[src/rtl/count_capture_pkg.sv]
// Shared types and default sizing for the counter snapshot/serialiser block.
package count_capture_pkg;

    localparam int unsigned DEF_WIDTH = 32;
    localparam int unsigned DEF_DEPTH = 4;

    typedef enum logic {
        IDLE  = 1'b0,
        SHIFT = 1'b1
    } state_t;

endpackage

[src/rtl/count_fifo.sv]
// Snapshot FIFO with first-word fall-through read; write and read may share an edge when full.
module count_fifo
    import count_capture_pkg::*;
#(
    parameter int unsigned WIDTH = DEF_WIDTH,
    parameter int unsigned DEPTH = DEF_DEPTH
) (
    input  logic                     clk,
    input  logic                     reset,
    input  logic                     wr_en,
    input  logic [WIDTH-1:0]         wr_data,
    input  logic                     rd_en,
    output logic [WIDTH-1:0]         rd_data,
    output logic [$clog2(DEPTH):0]   level
);

    localparam int unsigned AW = $clog2(DEPTH);
    localparam int unsigned LW = AW + 1;

    logic [WIDTH-1:0] r_mem [DEPTH];
    logic [AW-1:0]    r_wr_ptr;
    logic [AW-1:0]    r_rd_ptr;
    logic [LW-1:0]    r_level;
    logic             w_rd;
    logic             w_wr;

    // A full FIFO still accepts a write when the head leaves on the same edge.
    assign w_rd = rd_en && (r_level != '0);
    assign w_wr = wr_en && ((r_level != LW'(DEPTH)) || w_rd);

    always_ff @(posedge clk) begin
        if (w_wr) begin
            r_mem[r_wr_ptr] <= wr_data;
        end
    end

    always_ff @(posedge clk or posedge reset) begin
        if (reset) begin
            r_wr_ptr <= '0;
            r_rd_ptr <= '0;
            r_level  <= '0;
        end else begin
            if (w_wr) begin
                r_wr_ptr <= r_wr_ptr + AW'(1);
            end
            if (w_rd) begin
                r_rd_ptr <= r_rd_ptr + AW'(1);
            end
            r_level <= r_level + LW'(w_wr) - LW'(w_rd);
        end
    end

    assign rd_data = r_mem[r_rd_ptr];
    assign level   = r_level;

endmodule

[src/rtl/count_capture.sv]
// Captures counter snapshots into a FIFO and streams each word out MSB first over a valid/ready bit link.
module count_capture
    import count_capture_pkg::*;
#(
    parameter int unsigned WIDTH = DEF_WIDTH,
    parameter int unsigned DEPTH = DEF_DEPTH
) (
    input  logic                     clk,
    input  logic                     reset,
    input  logic [WIDTH-1:0]         count_in,
    input  logic                     capture,
    input  logic                     ser_ready,
    output logic                     ser_valid,
    output logic                     ser_data,
    output logic                     ser_last,
    output logic [$clog2(DEPTH):0]   fifo_level,
    output logic                     overflow,
    input  logic                     clr_ovf
);

    localparam int unsigned LW = $clog2(DEPTH) + 1;
    localparam int unsigned CW = (WIDTH > 1) ? $clog2(WIDTH) : 1;

    state_t           r_state;
    state_t           w_state_nxt;
    logic [WIDTH-1:0] r_shift;
    logic [WIDTH-1:0] w_shift_nxt;
    logic [CW-1:0]    r_cnt;
    logic [CW-1:0]    w_cnt_nxt;
    logic             r_valid;
    logic             w_valid_nxt;
    logic             r_last;
    logic             w_last_nxt;
    logic             r_ovf;
    logic             w_pop;
    logic             w_wr;
    logic             w_full;
    logic             w_drop;
    logic [WIDTH-1:0] w_head;
    logic [LW-1:0]    w_level;

    count_fifo #(
        .WIDTH (WIDTH),
        .DEPTH (DEPTH)
    ) u_fifo (
        .clk     (clk),
        .reset   (reset),
        .wr_en   (w_wr),
        .wr_data (count_in),
        .rd_en   (w_pop),
        .rd_data (w_head),
        .level   (w_level)
    );

    assign w_full = (w_level == LW'(DEPTH));
    assign w_wr   = capture && (!w_full || w_pop);
    assign w_drop = capture && w_full && !w_pop;

    always_ff @(posedge clk or posedge reset) begin
        if (reset) begin
            r_state <= IDLE;
        end else begin
            r_state <= w_state_nxt;
        end
    end

    // Next state plus next values of the registered serial outputs.
    always_comb begin
        w_state_nxt = r_state;
        w_pop       = 1'b0;
        w_shift_nxt = r_shift;
        w_cnt_nxt   = r_cnt;
        w_valid_nxt = r_valid;
        w_last_nxt  = r_last;
        case (r_state)
            IDLE: begin
                w_valid_nxt = 1'b0;
                w_last_nxt  = 1'b0;
                if (w_level != '0) begin
                    w_pop       = 1'b1;
                    w_shift_nxt = w_head;
                    w_cnt_nxt   = CW'(WIDTH - 1);
                    w_valid_nxt = 1'b1;
                    w_last_nxt  = (WIDTH == 1);
                    w_state_nxt = SHIFT;
                end
            end
            SHIFT: begin
                if (r_valid && ser_ready) begin
                    w_shift_nxt = r_shift << 1;
                    if (r_cnt == '0) begin
                        w_valid_nxt = 1'b0;
                        w_last_nxt  = 1'b0;
                        w_state_nxt = IDLE;
                    end else begin
                        w_cnt_nxt  = r_cnt - CW'(1);
                        w_last_nxt = (r_cnt == CW'(1));
                    end
                end
            end
            default: begin
                w_state_nxt = IDLE;
            end
        endcase
    end

    always_ff @(posedge clk or posedge reset) begin
        if (reset) begin
            r_shift <= '0;
            r_cnt   <= '0;
            r_valid <= 1'b0;
            r_last  <= 1'b0;
        end else begin
            r_shift <= w_shift_nxt;
            r_cnt   <= w_cnt_nxt;
            r_valid <= w_valid_nxt;
            r_last  <= w_last_nxt;
        end
    end

    // Sticky drop flag; a drop on the same edge as a clear keeps it set.
    always_ff @(posedge clk or posedge reset) begin
        if (reset) begin
            r_ovf <= 1'b0;
        end else if (w_drop) begin
            r_ovf <= 1'b1;
        end else if (clr_ovf) begin
            r_ovf <= 1'b0;
        end
    end

    assign ser_valid  = r_valid;
    assign ser_data   = r_shift[WIDTH-1];
    assign ser_last   = r_last;
    assign fifo_level = w_level;
    assign overflow   = r_ovf;

endmodule

[config.mk]
export PLATFORM = ihp-sg13g2
export DESIGN_NAME = count_capture
export DESIGN_NICKNAME = d
export VERILOG_FILES = /design/src/rtl/count_capture_pkg.sv /design/src/rtl/count_fifo.sv /design/src/rtl/count_capture.sv
export SDC_FILE = /design/constraint.sdc
export NUM_CORES = 1
export LEC_CHECK = 0
export BUFFER_PORTS_ARGS = -buffer_cell sg13g2_buf_2
export CORE_ASPECT_RATIO = 1.5
export CORE_MARGIN = 20
export CORE_UTILIZATION = 53
export CTS_CLUSTER_SIZE = 7
export DETAILED_ROUTE_END_ITERATION = 10
export PLACE_DENSITY_LB_ADDON = 0.1
export SYNTH_ARGS = -nofsm -noshare
export SYNTH_HDL_FRONTEND = slang
export SYNTH_SLANG_ARGS = --single-unit
[constraint.sdc]
create_clock -name clk -period 1.51 [get_ports clk]
set_input_delay 0.2265 -clock clk [delete_from_list [all_inputs] [get_ports clk]]
set_output_delay 0.2265 -clock clk [all_outputs]
set_load 0.05 [all_outputs]
# [After elaboration in Yosys (flattened, before gate mapping)]
# Memory sizes are Yosys's and may differ from the RTL's.
# Index checks and enable logic that the tools add are counted.
[classes] n_eq_ne=7 bitwise_logic=1 addsub=5 n_reduce_logical=16 muxes=22
[op_table] op="$mux 32" count=2
[op_table] op="$pmux 32 s2" count=1
[op_table] op="$mux 5" count=3
[op_table] op="$mux 1" count=12
[op_table] op="$pmux 5 s2" count=1
[op_table] op="$logic_and 1x1->1" count=6
[op_table] op="$pmux 1 s2" count=3
[op_table] op="$eq 5x1->1 const B" count=1
[op_table] op="$logic_not 5->1" count=1
[op_table] op="$sub 5x1->5 const B" count=1
[op_table] op="$add 2x1->2 const B" count=2
[op_table] op="$ne 2x1->1 const B" count=2
[op_table] op="$ne 2x2->1 const B" count=2
[op_table] op="$reduce_and 2->1" count=2
[op_table] op="$add 3x1->3" count=1
[op_table] op="$eq 3x3->1 const B" count=1
[op_table] op="$ne 3x3->1 const B" count=1
[op_table] op="$reduce_and 3->1" count=1
[op_table] op="$reduce_bool 3->1" count=1
[op_table] op="$sub 3x1->3" count=1
[op_table] op="$logic_not 1->1" count=2
[op_table] op="$logic_or 1x1->1" count=2
[op_table] op="$reduce_bool 2->1" count=1
[op_table] op="$not 1->1" count=1
[totals] wordCells=61 in_bits=37 ff_bits=48 ramBits=128 out_inout_bits=7 mem_count=1
[memory_table] memory="u_fifo.r_mem" depth=4 width=32 read_ports=1 rd_clocked_by_memory_dff=0 write_ports=1 line="count_fifo.sv:20" source="logic [WIDTH-1:0] r_mem [DEPTH];"

# [Depth between registers and ports, before layout]
# Gate-level depths: netlist (run 1).
[logic_depth] ltp_word=8 ltp_mapped=8 mapped_depth_nobuf=4

# [By module]
# A second synthesis (run 1) with hierarchy kept.
[hier_totals] hier_cells=589 area_unflattened_um2=14810.9
[by_module_without_submodules] module="count_fifo" cells_each=364 instances=1 seq_area_each_um2=6613.5 area_each_um2=11125.9
[by_module_without_submodules] module="count_capture" cells_each=225 instances=1 seq_area_each_um2=2008.5 area_each_um2=3685.0

# [Least setup slack after synthesis (run 1)]
# OpenSTA, ideal clock, no wires.
[synth_timing] path_type="register to register" start="register u_fifo.r_level[0] (netlist: u_fifo.level[0])" end="memory u_fifo.r_mem[1][15] in the netlist's numbering" t_required_ps=1387 path_buffers=3 stages_incl_launch_ff=8 period_less_slack_ps=1359 slack_ps=151 arrival_ps=1236 setup_ps=123 cell_sequence="dfrbpq_1 buf_8 or2_2 o21ai_1 buf_4 nor3_2 buf_8 mux2_2"
[synth_via] elab_chain_len=8 elab_cells_between_ends=13 classes_between="eq/ne (2); mux (4); reduce/logical (7)"
[synth_lines] element="start, declared" line="count_fifo.sv:23" source="logic [LW-1:0] r_level;"
[synth_lines] element="start signal, assigned" line="count_fifo.sv:49" source="r_level <= r_level + LW'(w_wr) - LW'(w_rd);"
[synth_lines] element="$reduce_bool 3->1" line="count_fifo.sv:28, count_capture.sv:79"
[synth_lines] element="$mux 1" line="count_capture.sv:79" source="if (w_level != '0) begin"
[synth_lines] element="$mux 1" line="count_capture.sv:75" source="case (r_state)"
[synth_lines] element="$logic_or 1x1->1 / $logic_and 1x1->1 (equally long branches)" line="count_capture.sv:56, count_fifo.sv:28"
[synth_lines] element="$logic_and 1x1->1 / $logic_or 1x1->1 (equally long branches)" line="count_capture.sv:56, count_fifo.sv:29"
[synth_lines] element="$logic_and 1x1->1 (*)" line="count_fifo.sv:29" source="assign w_wr = wr_en && ((r_level != LW'(DEPTH)) || w_rd);"
[synth_lines] element="$mux 1 (*)" line="count_fifo.sv:32" source="if (w_wr) begin"
[synth_lines] element="$mux 1 (implied by the code) (*)" line="count_fifo.sv:33" source="r_mem[r_wr_ptr] <= wr_data;"
[synth_lines] element="end, declared" line="count_fifo.sv:20"
# Every way passes the cells marked *; elsewhere a longest branch is shown, timed or not.

# [Final worst setup path (run 1)]
[layout_timing] start="register u_fifo.r_level[1] (netlist: u_fifo.level[1])" end="memory u_fifo.r_mem[3][1] in the netlist's numbering"
# The elaborated chain is that of the path after synthesis.

==> impl_metrics.ini, run 1 <==
[yosys]
synth-seq-cells = 176
yosysSeqAreaShare_pct = 58.0
synth_area_leaders = dfrbpq_1 (58%), mux2_1 (18%), a221oi_1 (3.1%)
syn-mean-instance-area_um2 = 22.8
synth_top_flop_cell = dfrbpq_1
syn-cell-area_um2 = 14900
synth_most_common_cell = dfrbpq_1
yosysTopAreaCell = dfrbpq_1
synth_top_area_share_pct = 58.0
synthDistinctLibCells = 34
netlist_instances = 652
ys_warn_count = 1
synth_commonest_cells = dfrbpq_1 (176), mux2_1 (148), o21ai_1 (40)

[die]
core_area_um2 = 27300
die-height_um = 245
die_x_um = 177
fp-row-count = 53
dieArea_um2 = 43300
num_io_pins = 44
n_tap_cell = 0
start_util_pct = 54.4

[routing]
wl_metal3_um = 10100
drc = 0
num_vias = 5437
drt_wl_total_um = 24500
routed.top_layer = Metal4
drt_iter0_drc = 213
first_pass_iters = 4
post_drt_via_cell_ratio = 5.92
drt-wirelength-per-cell_um = 26.7
ant_nets = 0
wl_metal2_um = 14000
wl_metal4_um = 435

[setup_path]
end_kind = flop
crit_type = flop to flop
cp.required_ps = 1750
critical_path.max_fanout = 8
cp_data_arrival_time_ps = 1590
cp-startpoint = u_fifo.level[1]
rr_startpoint = u_fifo.level[1]
cp-start-kind = flop

[layout]
fillCellCount = 1286
regArea_um2 = 8620
diodes = 0
final_util_pct = 65.2
fin_area_um2 = 17800
drive_gt1_share_pct = 13.9
multiInputGateArea_um2 = 5520
layout.cells.non_filler = 918
fin_nets = 941
syn2layout_area_growth_pct = 19.8

[clocking]
cts_inserted_buffers = 49
htreeDepth = 5
post_cts_resized = 0
cts_setup_buffers = 0
cts_sinks = 176
clk_path_buf_depth = 3
cts_tree = done
clock_latency_ps = 370
clk_pin_slew_ps = 30
root_buffer = buf_8

[run_status]
violations = fanout limit
status = complete, but fails checks

[timing]
slew_viol_final = 0
drv_fanout = 1
fin_setup_tns_ps = 0
fin_crit_sh_pct = 89.3
slew_headroom_pct = 87.0
holdWs_ps = 73.4
tightest_slew_ps = 327
worst_clock_skew_ps = 9.36
finalSetupViolations = 0
hold_viol_final = 0
fmax_mhz = 741
rsz0062_at_grt = false
period_needed_ps = 1350

[place]
dpl_cell_area_um2 = 16200
post-dp-hpwl_um = 18300
gp_congestion = 0.489
dp.cells = 852
port_buffers = 43

[global_routing]
grt_pass1_wl_um = 39100
grt.total_usage_pct = 7.84
first_global_vias = 5861
antenna_found_initial = 0
gr-total-overflow = 0
grt_max_degree = 17

[pwr]
peakVddDrop_mv = 10.8
power.leakage_nw = 720
p_per_area_nw_per_um2 = 1050

[min_path]
hp-class = input port to flop
min_from = count_in[3]

[job]
maxCapViolCount = 0
==> cell usage in the layout (no fill, tap or decap) <==
cell type / synthesis / routed
tiehi: 1 / 128
and2_1: 1 / 1
nand3b_1: 1 / 1
dlygate4sd3_1: 0 / 1
mux2_1: 148 / 148
nor2_2: 1 / 1
nor2_1: 39 / 39
xnor2_1: 5 / 5
mux2_2: 12 / 12
nor2b_1: 2 / 2
nor3_1: 3 / 3
nand4_1: 2 / 2
nor4_1: 1 / 1
or3_1: 1 / 1
buf_16: 0 / 16
a221oi_1: 32 / 32
buf_8: 15 / 37
or4_1: 1 / 1
a21oi_1: 5 / 5
or2_2: 1 / 1
buf_2: 16 / 53
a22oi_1: 3 / 3
dfrbpq_1: 176 / 176
mux4_1: 1 / 1
buf_1: 16 / 63
nand2b_1: 34 / 34
inv_1: 6 / 22
nand2_1: 38 / 38
buf_4: 4 / 4
inv_2: 1 / 1
a21o_1: 32 / 32
nand3_1: 7 / 7
o21ai_1: 40 / 40
or2_1: 3 / 3
and3_1: 1 / 1
nor3_2: 3 / 3
==> worst paths after layout <==
path / endpoint / slack (ps) / depth (start not counted)
min: u_fifo.r_mem[0][3] / 70 / 2
max in group asynchronous: r_shift[25] / 930 / 4
max: u_fifo.r_mem[3][1] / 160 / 6
min in group asynchronous: r_shift[20] / 240 / 2
min reg2reg: ser_last / 290 / 2
max reg2reg: u_fifo.r_mem[3][1] / 160 / 6
==> cell type report <==
class | count | share of cell area (%)
Clock buffer | 49 | 8.45
Clock inverter | 16 | 0.489
Sequential cell | 176 | 48.4
Inverter | 7 | 0.224
Tie cell | 128 | 5.22
Multi-Input combinational cell | 417 | 31.0
Timing Repair Buffer | 125 | 6.22
==> stage by stage <==
step                total power, W  setup slack [ps]
CTS                         0.0188               129
detailed placement          0.0141               128
global placement            0.0139               168
finish                      0.0187               161
floorplan                   0.0132               151
global route                0.0195              28.4
==> layer usage <==
layer   global-route usage, %  vias up
Metal1                      -     2866
Metal4                      0        0
Metal2                   21.0     2477
Metal5                      0        -
Metal3                   11.4       94
==> cells by family after synthesis <==
family | after synthesis | synth area share (%)
other | 1 | 0.0488
flip-flops | 176 | 58.0
AO/OA/AOI/OAI | 112 | 8.83
AND/OR/NAND/NOR | 139 | 7.86
buffers and inverters | 58 | 4.80
multiplexers | 161 | 19.9
XOR/XNOR | 5 | 0.488
==> registers in the layout, summed over array words and instances, names as in the netlist <==
signal           count
overflow             1
r_cnt                5
r_shift             32
r_state              1
ser_last             1
ser_valid            1
u_fifo.level         3
u_fifo.r_mem       128
u_fifo.r_rd_ptr      2
u_fifo.r_wr_ptr      2
==> critical path, stage by stage, from the launching register on <==
cell and delay (ps):
dfrbpq_1 190, or2_2 90, o21ai_1 100, buf_1 160
nor3_2 270, buf_4 230, mux2_1 180
==> where the power goes <==
| group | internal, W | total, W | switching [W] |
|---|---|---|---|
| clock network | 0.00317 | 0.00467 | 0.00150 |
| logic | 0.00232 | 0.00394 | 0.00163 |
| registers | 0.00932 | 0.0101 | 0.000764 |
| total | 0.0148 | 0.0187 | 0.00389 |
==> what timing repair did <==
item	in CTS	in global routing
hold buffers	1	0
endpoints found under the hold margin	1	0
endpoints found under the setup margin	0	0
Note: power is estimated with default switching activity, not from simulation.
==> run 2: changes to the inputs <==
--- a/config.mk
+++ b/config.mk
@@ -6,7 +6,7 @@
 export NUM_CORES = 1
 export LEC_CHECK = 0
 export BUFFER_PORTS_ARGS = -buffer_cell sg13g2_buf_2
-export CORE_ASPECT_RATIO = 1.5
+export CORE_ASPECT_RATIO = 0.5
 export CORE_MARGIN = 20
 export CORE_UTILIZATION = 53
 export CTS_CLUSTER_SIZE = 7
@@ -14,4 +14,5 @@
 export PLACE_DENSITY_LB_ADDON = 0.1
 export SYNTH_ARGS = -nofsm -noshare
 export SYNTH_HDL_FRONTEND = slang
+export SYNTH_HIERARCHICAL = 1
 export SYNTH_SLANG_ARGS = --single-unit
==> run 2 against run 1 <==
Compared with the run above:
- the flow still finishes with violations (fanout limit)
- critical path depth rose by 2
- wire length fell by 9.2%
- utilization rose by 0.67 points
- hold slack got worse by 31 ps
- highest routed layer unchanged
==> impl_metrics.ini, run 2 <==
[clocking]
clock_latency_ps = 370
cts_tree = done
root_buffer = buf_8
cts_inserted_buffers = 49
cts_sinks = 176
cts_hold_buf = 0
clk_pin_slew_ps = 30
clk_path_buf_depth = 3
htreeDepth = 5

[die]
n_tap_cell = 0
die_x_um = 276
fp-row-count = 30
num_io_pins = 44
start_util_pct = 55.3
die-height_um = 158
core_area_um2 = 26800
dieArea_um2 = 43700

[yosys]
synth_area_leaders = dfrbpq_1 (58%), mux2_1 (16%), mux4_1 (8.2%)
synth_most_common_cell = dfrbpq_1
synth-seq-cells = 176
synthDistinctLibCells = 31
synth_commonest_cells = dfrbpq_1 (176), mux2_1 (129), a21oi_1 (37), nand2_1 (37), o21ai_1 (37)
syn-mean-instance-area_um2 = 25.1
synth_top_area_share_pct = 58.2
netlist_instances = 589
ys_warn_count = 4
yosysSeqAreaShare_pct = 58.2
syn-cell-area_um2 = 14800
yosysTopAreaCell = dfrbpq_1
synth_top_flop_cell = dfrbpq_1

[timing]
hold_viol_final = 0
finalSetupViolations = 0
slew_viol_final = 0
period_needed_ps = 1430
drv_fanout = 1
fin_crit_sh_pct = 95.0
slew_headroom_pct = 88.5
fmax_mhz = 697
tightest_slew_ps = 287
worst_clock_skew_ps = 7.42

[pwr]
p_per_area_nw_per_um2 = 1130
pwr-share-seq_pct = 51.3
p_sw_w = 0.00418
power_switching_share_pct = 21.0
pwr-share-clk_pct = 23.7
pwr-share-comb_pct = 25.0
power.leakage_nw = 709
peakVddDrop_mv = 19.6
intPower_w = 0.0157

[setup_path]
critPathBufInv = 3
crit_path_max_incr_delay_ps = 210
crit_type = flop to flop
r2r_setup_slack_ps = 80
cp.required_ps = 1750
critical-path-slowest-cell = dfrbpq_1
cp-startpoint = u_fifo/level[1]
critical_path.max_fanout = 8
path_delay_family = simple AND/OR/NAND/NOR gates
cp-start-kind = flop
rr_startpoint = u_fifo/level[1]
end_kind = flop
cp_data_arrival_time_ps = 1680
crit_chain = nor3_2, nor2_2, inv_1, nand3_1, nand4_1, buf_8, buf_2, mux2_1

[layout]
largestRegisters = u_fifo/r_mem x128, r_shift x32, r_cnt x5
syn2layout_area_growth_pct = 19.1
drive_gt1_share_pct = 14.1
final_util_pct = 65.9
fillCellCount = 1203
registers.top_by_ff_count = u_fifo/r_mem
fin_area_um2 = 17600
multiInputGateArea_um2 = 5380
final_common_cell = dfrbpq_1
largest_register_ff_count = 128
final_cell_mix = dfrbpq_1 (176), mux2_1 (129), tiehi (128)
diodes = 0
fin_nets = 872
regArea_um2 = 8620

[global_routing]
grt-busiest-layer = Metal2
grt_use_metal3_pct = 11.5
use_metal2_pct = 16.9
antenna_found_initial = 0
metal4_usage_pct = 0
gr-total-overflow = 0
first_global_vias = 5334
grt.total_usage_pct = 6.92
grt_max_degree = 17
grt_pass1_wl_um = 35500

[run_status]
violations = fanout limit
status = complete, but fails checks

[routing]
wl_metal3_um = 10100
wl_metal2_um = 12000
drt_wl_total_um = 22300
ant_nets = 0
drc = 0
first_pass_iters = 4
drt-wirelength-per-cell_um = 26.3
num_vias = 4845
wl_metal4_um = 153
post_drt_via_cell_ratio = 5.71
drt_iter0_drc = 120

[min_path]
hp-class = input port to flop
min_from = capture

[place]
gp_congestion = 0.465
dpl_cell_area_um2 = 16000
post-dp-hpwl_um = 15700
port_buffers = 43

[job]
maxCapViolCount = 0
run 2: cell types whose count changed after synthesis, moves of 19 or more:
cell | before | now
a221oi_1 | 32 | 0
nor2b_1 | 2 | 34
a21o_1 | 32 | 4
a21oi_1 | 5 | 37
mux4_1 | 1 | 32
nor2_1 | 39 | 5
nand2b_1 | 34 | 8
mux2_1 | 148 | 129
run 2: per-stage QoR:
step	hold WS (ps)	setup TNS, ps	setup WS [ps]	instances	total power (W)
global route	32.8	-3.14	-1.38	849	0.0207
detailed placement	276	0	62.9	783	0.0152
floorplan	263	0	57.2	716	0.0144
finish	42.2	0	75.8	849	0.0199
global placement	271	0	120	783	0.0152
CTS	24.9	0	48.8	848	0.0200
run 2: final timing paths:
check,endpoint,cells after the start
max in group asynchronous,r_shift[26],4
worst max-delay path,u_fifo/r_mem[0][18],8
worst max register to register,u_fifo/r_mem[0][18],8
min in group asynchronous,u_fifo/r_wr_ptr[1],2
worst min-delay path,overflow,3
worst min register to register,r_shift[4],2
run 2: cell families (layout without fill, tap and decap cells):
group                  count (synthesis)  after routing  share of synthesized area [%]
XOR/XNOR                               6              6                          0.588
AO/OA/AOI/OAI                         80             80                           5.02
flip-flops                           176            176                           58.2
other                                  1            128                         0.0490
buffers and inverters                 54            187                           5.44
multiplexers                         161            161                           24.0
AND/OR/NAND/NOR                      111            111                           6.65
run 2: final cells by class:
cell class | instances | share of cell area (%)
repair buffers | 113 | 6.05
tie cells | 128 | 5.27
clock inverters | 16 | 0.494
inverters | 9 | 0.278
flip-flops and latches | 176 | 48.9
clock buffers | 49 | 8.53
multi-input cells | 358 | 30.5
run 2: repair_timing:
item                                    in CTS  in global routing
endpoints found under the setup margin       0                 21
resized for setup                            0                  0
setup buffers                                0                  1
run 2: power groups by stage:
stage	clock [W]	sequential, W	combinational [W]
4_1_cts	0.00476	0.0102	0.00502
6_report	0.00470	0.0102	0.00497
3_5_place_dp	0	0.0103	0.00496
3_3_place_gp	0	0.0102	0.00491
2_1_floorplan	0	0.0101	0.00430
5_1_grt	0.00496	0.0104	0.00536
run 2: routing by layer:
| metal | share of wire [%] | vias up |
|---|---|---|
| Metal5 | 0 | - |
| Metal4 | 0.69 | 0 |
| Metal3 | 45 | 30 |
| Metal2 | 54 | 2156 |
| Metal1 | - | 2659 |
run 2: worst min-delay path: cells and delay by family:
family | cells | cell delay, ps
buffers and inverters | 2 | 90
AO/OA/AOI/OAI | 1 | 50
==> run 3: changes to the inputs <==
--- a/config.mk
+++ b/config.mk
@@ -5,6 +5,7 @@
 export SDC_FILE = /design/constraint.sdc
 export NUM_CORES = 1
 export LEC_CHECK = 0
+export ABC_AREA = 1
 export BUFFER_PORTS_ARGS = -buffer_cell sg13g2_buf_2
 export CORE_ASPECT_RATIO = 0.5
 export CORE_MARGIN = 20
==> run 3 against run 2 <==
Compared with the run above:
- the run still ends with fanout limit unresolved
- total power fell by 0.36%
- combinational power rose by 3%
- global-route usage rose by 0.74 points
- largest cell class unchanged
- largest power group unchanged
==> impl_metrics.ini, run 3 <==
[die]
num_io_pins = 44
core_area_um2 = 28500
fp-row-count = 31
die-height_um = 162
n_tap_cell = 0
start_util_pct = 55.3
dieArea_um2 = 46000
die_x_um = 284

[setup_path]
reg2reg_depth = 10
timing.critical_path.mode_cell = buf_1
crit_path_max_incr_delay_ps = 180
cp.required_ps = 1750
end_kind = flop
crit_type = flop to flop
critPathBufInv = 5
cp-start-kind = flop
r2r_setup_slack_ps = 110
cp_data_arrival_time_ps = 1630
crit_chain = buf_1, nor4_2, nor2b_1, nand2_2, inv_2, nand3_1, buf_1, buf_4, buf_1, o21ai_1
path_delay_family = buffers and inverters
reg2reg_to = u_fifo/r_mem[0][1]
critical_path.max_fanout = 8
critical-path-slowest-cell = dfrbpq_1
rr_startpoint = u_fifo/level[0]

[clocking]
cts_tree = done
root_buffer = buf_8
cts_sinks = 176
htreeDepth = 5
clk_path_buf_depth = 3
cts_inserted_buffers = 49
clock_latency_ps = 370
clk_pin_slew_ps = 30

[yosys]
netlist_instances = 920
synth_compound_area_share_pct = 17.3
synth_top_area_share_pct = 54.7
synthDistinctLibCells = 28
synth-seq-cells = 176
muxShareOfSynthArea_pct = 0
syn-mean-instance-area_um2 = 17.1
synth_top_flop_cell = dfrbpq_1
ys_warn_count = 4
synth-simple-area-share_pct = 17.1
yosysSeqAreaShare_pct = 54.7
synth_xor_area_share_pct = 0.645
synth_most_common_cell = nand2_1
synth_comb_area_leader = compound AO/OA/AOI/OAI gates
syn-cell-area_um2 = 15800
yosysTopAreaCell = dfrbpq_1
synth_area_leaders = dfrbpq_1 (55%), o21ai_1 (11%), nand2_1 (9.0%)
synth_commonest_cells = nand2_1 (195), o21ai_1 (193), dfrbpq_1 (176)

[timing]
hold_viol_final = 0
period_needed_ps = 1400
holdWs_ps = 43.4
fmax_mhz = 716
worst_clock_skew_ps = 5.74
fin_crit_sh_pct = 92.5
slew_headroom_pct = 91.0
drv_fanout = 1
tightest_slew_ps = 226
finalSetupViolations = 0
slew_viol_final = 0
fin_setup_tns_ps = 0

[run_status]
status = complete, but fails checks
violations = fanout limit

[min_path]
hp-class = input port to flop
hold_depth = 3
min_from = capture
min_to = overflow

[global_routing]
antenna_found_initial = 0
first_global_vias = 7057
grt_pass1_wl_um = 42900
grt_max_degree = 17
grt.total_usage_pct = 7.66
gr-total-overflow = 0

[place]
port_buffers = 43
post-dp-hpwl_um = 19100
dpl_cell_area_um2 = 17000
gp_congestion = 0.476

[routing]
post_drt_via_cell_ratio = 5.47
first_pass_iters = 4
drt-wirelength-per-cell_um = 21.1
drc = 0
drt_iter0_drc = 192
drt_wl_total_um = 25900
ant_nets = 0
num_vias = 6707

[layout]
drive_gt1_share_pct = 16.7
diodes = 0
final_util_pct = 65.4
registers.top_by_ff_count = u_fifo/r_mem
final_cell_mix = nand2_1 (195), o21ai_1 (193), dfrbpq_1 (176)
largestRegisters = u_fifo/r_mem x128, r_shift x32, r_cnt x5
largest_register_ff_count = 128
final_common_cell = nand2_1
syn2layout_area_growth_pct = 18.4
fin_area_um2 = 18700
fin_nets = 1249

[job]
maxCapViolCount = 0

[pwr]
power.total_w = 0.0198
power.leakage_nw = 733
p_per_area_nw_per_um2 = 1060
peakVddDrop_mv = 38.2
run 3: cell types whose count changed in the layout (fill, tap and decap cells not counted), moves of 32 or more:
| cell | delta |
|---|---|
| nand2_1 | +158 |
| o21ai_1 | +156 |
| mux2_1 | -129 |
| nand2_2 | +62 |
| buf_1 | +45 |
| inv_1 | +41 |
| mux4_1 | -32 |
run 3: tightest hold or removal path, cell delays in order:
cell and delay, ps:
buf_2 60, nand2_1 40, o21ai_1 40
run 3: cell type report:
cell class	count	area (um^2)
clock inverter	16	87.1
multi-input combinational	624	5530
fill	1422	9860
timing repair buffer	179	1670
inverter	54	316
sequential	176	8620
tie	128	929
clock buffer	49	1500
run 3: per-layer routing:
layer	part of all wire, %	track usage (%)	routed length (um)	up-vias
Metal1	-	-	-	3666
Metal2	53	18.1	13800	2963
Metal3	46	13.0	11800	78
Metal4	1.1	0.0573	284	0
Metal5	0	0	0	-
run 3: how the worst max path moves through the flow:
stage | slack [ps] | to | cells after the start | from
2_1_floorplan | 10 | u_fifo/r_mem[1][0] | 12 | u_fifo/level[1]
3_3_place_gp | 100 | u_fifo/r_mem[0][18] | 9 | u_fifo/level[1]
3_5_place_dp | -50 | u_fifo/r_mem[2][3] | 10 | u_fifo/level[1]
4_1_cts | 30 | u_fifo/r_mem[0][16] | 9 | u_fifo/level[1]
5_1_grt | -9 | u_fifo/r_mem[0][1] | 13 | u_fifo/level[2]
6_report | 110 | u_fifo/r_mem[0][1] | 10 | u_fifo/level[0]
run 3: kinds of logic after synthesis:
group	after synthesis
AOI/OAI and AO/OA	293
xor gates and xnor gates	7
buffers and inverters	119
other	1
and+or+nand+nor	324
DFF	176
run 3: repair_timing:
| item | in CTS | in global routing |
|---|---|---|
| gates cloned | 0 | 0 |
| hold buffers | 1 | 0 |
| setup buffers | 1 | 6 |
| setup endpoints to repair | 5 | 74 |
| hold endpoints to repair | 1 | 0 |
| pin swaps | 0 | 2 |
| resized for setup | 0 | 8 |
run 3: stage by stage:
stage	instances	setup slack, ps
global placement	1152	98.6
CTS	1220	33.0
finish	1226	113
floorplan	1047	10.1
global route	1226	-9.16
detailed placement	1153	-54.0
run 3: report_power, final:
group,switching [W],internal (W)
clock network,0.00155,0.00317
registers,0.000765,0.00918
logic,0.00296,0.00216
